--- src/rtl/core_step_ctrl.sv ---
// Run/slow/single-step clock-enable controller for a pipelined core, driven by two
// raw push buttons (mode cycling and single step).
module core_step_ctrl #(
    parameter int unsigned DEBOUNCE_CYCLES = 120000,
    parameter int unsigned SLOW_DIV        = 12000000
) (
    input  logic        clk,
    input  logic        reset,
    input  logic        btn_mode,
    input  logic        btn_step,
    output logic        core_en,
    output logic [1:0]  mode,
    output logic [15:0] step_count
);
    localparam int unsigned DbW  = $clog2(DEBOUNCE_CYCLES);
    localparam int unsigned DivW = $clog2(SLOW_DIV);

    typedef enum logic [1:0] {
        StHalt = 2'b00,
        StSlow = 2'b01,
        StRun  = 2'b10
    } mode_e;

    // Bit 0 carries the mode button, bit 1 the step button.
    logic [1:0]           r_sync1;
    logic [1:0]           r_sync2;
    logic [1:0]           r_lvl;
    logic [1:0]           r_lvl_d;
    logic [1:0]           r_evt;
    logic [1:0][DbW-1:0]  r_db_cnt;

    mode_e                r_state;
    logic [DivW-1:0]      r_div;
    logic                 r_core_en;
    logic [15:0]          r_step_count;

    always_ff @(posedge clk) begin
        if (reset) begin
            r_sync1  <= '0;
            r_sync2  <= '0;
            r_lvl    <= '0;
            r_lvl_d  <= '0;
            r_evt    <= '0;
            r_db_cnt <= '0;
        end else begin
            r_sync1 <= {btn_step, btn_mode};
            r_sync2 <= r_sync1;
            r_lvl_d <= r_lvl;
            r_evt   <= r_lvl & ~r_lvl_d;
            for (int i = 0; i < 2; i++) begin
                if (r_sync2[i] == r_lvl[i]) begin
                    r_db_cnt[i] <= '0;
                end else if (r_db_cnt[i] == DbW'(DEBOUNCE_CYCLES - 1)) begin
                    r_lvl[i]    <= r_sync2[i];
                    r_db_cnt[i] <= '0;
                end else begin
                    r_db_cnt[i] <= r_db_cnt[i] + DbW'(1);
                end
            end
        end
    end

    // A mode event always wins; a coincident step event is simply dropped.
    always_ff @(posedge clk) begin
        if (reset) begin
            r_state      <= StHalt;
            r_core_en    <= 1'b0;
            r_div        <= '0;
            r_step_count <= '0;
        end else begin
            r_step_count <= r_step_count + {15'd0, r_core_en};
            if (r_evt[0]) begin
                r_div <= '0;
                case (r_state)
                    StHalt: begin
                        r_state   <= StSlow;
                        r_core_en <= 1'b0;
                    end
                    StSlow: begin
                        r_state   <= StRun;
                        r_core_en <= 1'b1;
                    end
                    default: begin
                        r_state   <= StHalt;
                        r_core_en <= 1'b0;
                    end
                endcase
            end else begin
                case (r_state)
                    StHalt: begin
                        r_core_en <= r_evt[1];
                        r_div     <= '0;
                    end
                    StSlow: begin
                        if (r_div == DivW'(SLOW_DIV - 1)) begin
                            r_div     <= '0;
                            r_core_en <= 1'b1;
                        end else begin
                            r_div     <= r_div + DivW'(1);
                            r_core_en <= 1'b0;
                        end
                    end
                    default: begin
                        r_core_en <= 1'b1;
                    end
                endcase
            end
        end
    end

    assign core_en    = r_core_en;
    assign mode       = r_state;
    assign step_count = r_step_count;

endmodule
--- config.mk ---
export PLATFORM = asap7
export DESIGN_NAME = core_step_ctrl
export DESIGN_NICKNAME = d
export VERILOG_FILES = /design/src/rtl/core_step_ctrl.sv
export SDC_FILE = /design/constraint.sdc
export NUM_CORES = 1
export LEC_CHECK = 0
export BUFFER_PORTS_ARGS = -buffer_cell BUFx2_ASAP7_75t_R
export CORE_ASPECT_RATIO = 1.25
export CORE_MARGIN = 1.2
export CORE_UTILIZATION = 30
export CORNER = TC
export CTS_BUF_LIST = BUFx2_ASAP7_75t_R
export DETAILED_ROUTE_END_ITERATION = 10
export PLACE_DENSITY_LB_ADDON = 0.08
export SETUP_SLACK_MARGIN = 40.0
export SYNTH_ARGS = -nofsm -noshare
export SYNTH_HDL_FRONTEND = slang
export SYNTH_SLANG_ARGS = --single-unit
--- constraint.sdc ---
# times in ps, capacitances in fF
create_clock -name clk -period 735 [get_ports clk]
set_input_delay 147 -clock clk [delete_from_list [all_inputs] [get_ports clk]]
set_output_delay 147 -clock clk [all_outputs]
set_load 1 [all_outputs]
==> impl_metrics.tcl, run 1 <==
set metrics [dict create \
    synth_fa_ha_area_share_pct 0 \
    numCtsBuffers 9 \
    synth-seq-area-share_pct 43.8 \
    cts_tree "done" \
    postRouteAntennaNets 0 \
    synth_compound_area_share_pct 9.00 \
    ys_top_cells_by_count "87 x DFFHQNx1, 46 x AND3x1, 44 x INVx1" \
    drt_iter0_drc 85 \
    grt_pass1_vias 3550 \
    core_um2 190 \
    worst_pin_slew_ps 184 \
    dp_hpwl_um 696 \
    synth_area_um2 58.0 \
    first_pass_iters 4 \
    post-route-period-util_pct 56.2 \
    synth.area.top_cells "DFFHQNx1 44%, AND3x1 6.9%, NAND2x1 6.2%" \
    max_freq_ghz 2.42 \
    worstPathMaxFanout 24 \
    syn2layout_area_growth_pct 9.08 \
    yosys.area_share.simple_pct 37.9 \
    num_io_pins 23 \
    hold_violations 0 \
    rows 57 \
    routed_wl_um 995 \
    clk_latency_ps 71 \
    die_w_um 14.8 \
    m2_usage_pct 9.88 \
    top_usage_layer "M3" \
    htree_levels 3 \
    use_m3_pct 10.2 \
    end_kind "register" \
    max_cap_violations 0 \
    synthXorXnorAreaFrac_pct 4.15 \
    grt_use_m4_pct 1.16 \
    port_buffers 22 \
    setup_violations 0 \
    synth-async-reset-ratio_pct 0 \
    synth.most_common_cell "DFFHQNx1" \
    grt_pass1_wl_mm 1.66 \
    leakage_nw 54.9 \
    skew_ps 7.98 \
    die_h_um 17.9 \
    path_clk_slew_ps 44 \
    finalWeightedCongestion 0.512 \
    synth.avg_cell_area_um2 0.132 \
    status "complete, no violations" \
    clockBufferDepth 2 \
    critPathLaunchType "primary input" \
    wl_per_cell_um 1.73 \
    synthFlopType "DFFHQNx1" \
    post-route-min-period_ps 413 \
    ir_drop_mv 0.736 \
    path_class "in -> reg" \
    slew_headroom_pct 42.4 \
    grt_remaining_overflow 0 \
    root_buffer "BUFx2" \
    ys_types 29 \
    layout.nets 461 \
    syn-num-nets 443 \
    initial_utilization_pct 30.5 \
    yosysTopAreaCell "DFFHQNx1" \
    grt_max_degree 25 \
    cts.sinks 87 \
    layout-drive-gt1-share_pct 22.5 \
    cp.arrival_ps 463 \
    cts_setup_buffers 0 \
    antenna_cells 0 \
    synthCells 439 \
    hold_slack_ps 44.3 \
    grt_use_total_pct 4.73 \
    fillers 916 \
    synth_warnings 1 \
    hold_buffers 0 \
    setup_tns_ps 0 \
    rsz0062_at_grt "no" \
    p_per_area_mw_per_mm2 3350 \
    die-area_um2 266 \
    required_ps 785 \
    vias 3650 \
    drc 0 \
    post_cts_resized 0 \
    synth_top_area_share_pct 43.8 \
    synth_comb_area_leader "simple AND/OR/NAND/NOR gates" \
    drt-vias-per-instance 6.34 \
    maxSlewViolCount 0 \
    min_path_type "reg -> reg" \
    synth_seq_cells 87 \
]
## final cells by class
class | instances | area (um2) | area share [%]
clock buffers | 9 | 0.656 | 1.04
clock inverters | 7 | 0.787 | 1.25
inverters | 44 | 1.92 | 3.04
multi-input cells | 293 | 29.6 | 46.8
flip-flops and latches | 87 | 25.4 | 40.1
well taps | 114 | 3.32 | 5.26
repair buffers | 22 | 1.60 | 2.54
## placed cells by master (no fill, tap or decap)
master and count:
CKINVDCx6p67 1, INVx3 2, AND3x1 46, AOI221x1 1, INVx6 1, AND4x1 4
NOR3x1 5, AO21x1 8, BUFx2 31, NOR2x1 17, OAI21x1 15, OR5x1 11
DFFHQNx1 87, AND2x2 26, AND5x1 2, NAND2x1 41, AOI22x1 6, AND3x2 1
INVx2 3, XNOR2x2 6, AO32x1 2, OR2x2 14, OA211x2 4, AOI21x1 1
AND2x4 1, OA31x2 2, OR3x1 39, AO31x2 1, OR4x1 29, XOR2x2 9
INVx1 44, OA21x2 2
## flip-flops by register name, indices dropped and copies added, names as in the netlist
name,cells
r_db_cnt,34
r_div,24
step_count,16
mode,2
r_evt,2
r_lvl,2
r_lvl_d,2
r_sync1,2
r_sync2,2
core_en,1
## worst max-delay path, cell delays in order
cell and delay [ps]:
BUFx2 35, INVx1 86, NAND2x1 101, OR5x1 70, AOI22x1 17
## metal layers
layer  up-vias  wire length, um
M1        1554                -
M2        1981              417
M3          84              520
M4          31               33
M5           0               23
M6           0                0
M7           -                0
## per-stage QoR
step / cells / cell area (um2) / setup slack, ps / power, mW / util [%]
floorplan: 439 / 58.0 / 407 / 0.149 / -
global placement: 560 / 61.8 / 256 / 0.149 / 32.5
detailed placement: 560 / 61.8 / 251 / 0.149 / 32.5
CTS: 576 / 63.2 / 321 / 0.214 / 33.2
global route: 576 / 63.2 / 309 / 0.219 / 33.2
finish: 576 / 63.2 / 322 / 0.212 / 33.2
## report_power, final
| part | switching [mW] | leakage [nW] | internal, mW |
|---|---|---|---|
| logic | 0.00239 | 34.6 | 0.000913 |
| clock network | 0.0525 | 1.25 | 0.0169 |
| registers | 0.000331 | 19.0 | 0.139 |
| total | 0.0553 | 54.9 | 0.157 |
## final timing paths
path,from,endpoint,slack (ps),cells past startpoint
max,reset,r_div[21]$_SDFFE_PP0P_,322,5
min,r_sync1[1]$_SDFF_PP0_,r_sync2[1]$_SDFF_PP0_,44,1
max reg2reg,r_db_cnt[18]$_SDFF_PP0_,r_db_cnt[32]$_SDFF_PP0_,385,5
min reg2reg,r_sync1[1]$_SDFF_PP0_,r_sync2[1]$_SDFF_PP0_,44,1
## kinds of logic after synthesis
family / Yosys count
simple gates: 236
flops: 87
buf+inv: 59
compound gates: 42
xor+xnor: 15
No activity file was read; power rests on OpenSTA's default activity.
==> run 2: changes to the inputs <==
--- a/config.mk
+++ b/config.mk
@@ -5,6 +5,7 @@
 export SDC_FILE = /design/constraint.sdc
 export NUM_CORES = 1
 export LEC_CHECK = 0
+export ABC_AREA = 1
 export BUFFER_PORTS_ARGS = -buffer_cell BUFx2_ASAP7_75t_R
 export CORE_ASPECT_RATIO = 1.25
 export CORE_MARGIN = 1.2
==> constraint.sdc (replaced) <==
# times in ps, capacitances in fF
create_clock -name clk -period 390 [get_ports clk]
set_input_delay 78 -clock clk [delete_from_list [all_inputs] [get_ports clk]]
set_output_delay 78 -clock clk [all_outputs]
set_load 1 [all_outputs]
==> run 2 against run 1 <==
Sequential cell count did not move. Routed wire length rose by 8.0%. First-iteration DRC count fell by 48%. Synthesized cell count rose by 19%. Critical path type is now reg -> reg. Largest power group unchanged.
==> impl_metrics.tcl, run 2 <==
set metrics [dict create \
    yosysTopAreaCell "DFFHQNx1" \
    numCtsBuffers 9 \
    first_pass_iters 2 \
    largest_register "r_db_cnt" \
    cts_tree "done" \
    synth_warnings 1 \
    syn2layout_area_growth_pct 9.15 \
    cts_setup_buffers 0 \
    core_um2 214 \
    synth_seq_cells 87 \
    synth_area_um2 66.1 \
    p_per_area_mw_per_mm2 5600 \
    layout_commonest_cell "DFFHQNx1" \
    port_buffers 22 \
    synth-async-reset-ratio_pct 0 \
    clockBufferDepth 2 \
    die_w_um 15.7 \
    multiInputGateArea_um2 36.3 \
    worstPathCellList "NOR2x2 -> NAND3x2 -> NOR2x2 -> AND2x4 -> AOI21x1 -> BUFx3 -> INVx1 -> AOI21x1" \
    hold_depth 2 \
    antenna_cells 0 \
    grt_max_degree 16 \
    grt_remaining_overflow 0 \
    cp.arrival_ps 359 \
    num_io_pins 23 \
    slowest_delay_ps 76 \
    grt_pass1_vias 3874 \
    drc 0 \
    max_cap_violations 0 \
    drt-vias-per-instance 5.81 \
    rsz0062_at_grt "no" \
    leakage_nw 60.5 \
    post-route-period-util_pct 78.0 \
    path_class "reg -> reg" \
    synth_top_area_share_pct 38.4 \
    post-route-min-period_ps 304 \
    die_h_um 19.0 \
    ys_top_cells_by_count "87 x DFFHQNx1, 84 x INVx1, 73 x NOR2x1" \
    rows 60 \
    slew_headroom_pct 70.5 \
    status "complete, no violations" \
    fillers 1066 \
    power_mw 0.404 \
    required_ps 445 \
    synth.avg_cell_area_um2 0.127 \
    skew_ps 7.78 \
    postRouteAntennaNets 0 \
    worstPathMaxFanout 10 \
    synth.most_common_cell "DFFHQNx1" \
    r2r_cells 8 \
    ir_drop_mv 1.49 \
    max_freq_ghz 3.29 \
    vias 3926 \
    layout-drive-gt1-share_pct 22.5 \
    cts.sinks 87 \
    layout.nets 555 \
    min_path_type "in -> reg" \
    synthCells 521 \
    crit_path_top_delay_cell "DFFHQNx1" \
    setup_tns_ps 0 \
    hold_violations 0 \
    critPathLaunchType "register" \
    end_kind "register" \
    htree_levels 3 \
    initial_utilization_pct 30.9 \
    maxSlewViolCount 0 \
    synthFlopType "DFFHQNx1" \
    synth.area.top_cells "DFFHQNx1 38%, NOR2x1 9.7%, NAND2x1 7.9%" \
    post_cts_resized 0 \
    grt_pass1_wl_mm 1.81 \
    final_cell_mix "87 x DFFHQNx1, 84 x INVx1, 73 x NOR2x1" \
    worst_pin_slew_ps 94.3 \
    syn-num-nets 525 \
    clk_latency_ps 72 \
    dp_hpwl_um 829 \
    routed_wl_mm 1.08 \
    largest_register_ffs 34 \
    ys_types 33 \
    wl_per_cell_um 1.59 \
    root_buffer "BUFx2" \
    regArea_um2 25.4 \
    setup_violations 0 \
    place_inst 660 \
    path_clk_slew_ps 48 \
    grt_use_total_pct 4.67 \
    hold_buffers 0 \
    synth-seq-area-share_pct 38.4 \
    fin_cells 676 \
    drt_iter0_drc 44 \
    die-area_um2 298 \
    finalWeightedCongestion 0.510 \
]
[run 2: cell types whose count changed in the layout (fill, tap and decap cells not counted), moves of 10 or more]
cell     before  now
NAND2x1      41   60
OR2x2        14    2
OR4x1        29    2
AND3x1       46   27
INVx1        44   84
OR3x1        39    5
AO21x1        8   19
NOR2x1       17   73
OR5x1        11    0
NAND3x1       0   10
NOR2x2        0   10
AOI21x1       1   25
[run 2: area by class of cell]
type,instances,area share (%)
Sequential cell,87,35.1
Tap cell,120,4.85
Multi-Input combinational cell,341,50.3
Clock buffer,9,0.909
Clock inverter,7,0.828
Inverter,86,5.29
Timing Repair Buffer,26,2.71
[run 2: critical path, delay by kind of cell, from the launching register on]
family,cells,cell delay (ps)
flip-flops,1,76
buffers and inverters,2,65
AND/OR/NAND/NOR,4,98
AO/OA/AOI/OAI,2,47
[run 2: cells by family after synthesis]
group	after synthesis	synth area share, %
AND/OR/NAND/NOR	240	36.6
buffers and inverters	93	6.77
flip-flops	87	38.4
AO/OA/AOI/OAI	86	14.6
XOR/XNOR	15	3.64
[run 2: final timing paths]
| kind | start | end | slack, ps |
|---|---|---|---|
| worst min register to register | r_sync1[1]$_SDFF_PP0_ | r_sync2[1]$_SDFF_PP0_ | 49 |
| worst max-delay path | r_db_cnt[19]$_SDFF_PP0_ | r_db_cnt[29]$_SDFF_PP0_ | 86 |
| worst max register to register | r_db_cnt[19]$_SDFF_PP0_ | r_db_cnt[29]$_SDFF_PP0_ | 86 |
| worst min-delay path | btn_mode | r_sync1[0]$_SDFF_PP0_ | 18 |
[run 2: metrics by stage]
step	setup WS, ps	hold WS (ps)	utilization [%]	cell area (um2)
floorplan	118	48.9	-	66.1
global placement	93.0	50.5	33.1	70.9
detailed placement	91.0	50.8	33.1	70.9
CTS	83.7	11.9	33.7	72.2
global route	72.6	8.19	33.7	72.2
finish	85.9	17.5	33.7	72.2
[run 2: report_power, final]
group | switching [mW] | internal, mW | leakage, nW
Combinational | 0.00557 | 0.00309 | 40.2
Sequential | 0.000526 | 0.262 | 19.0
Clock | 0.101 | 0.0321 | 1.30
Total | 0.107 | 0.297 | 60.5
[run 2: layer usage]
| metal | wire length, um | global-route usage, % | up-vias |
|---|---|---|---|
| M1 | - | - | 1701 |
| M2 | 469 | 10.1 | 2123 |
| M3 | 544 | 9.71 | 72 |
| M4 | 29 | 0.988 | 30 |
| M5 | 32 | 1.86 | 0 |
| M6 | 0 | 0 | 0 |
| M7 | 0 | 0 | - |
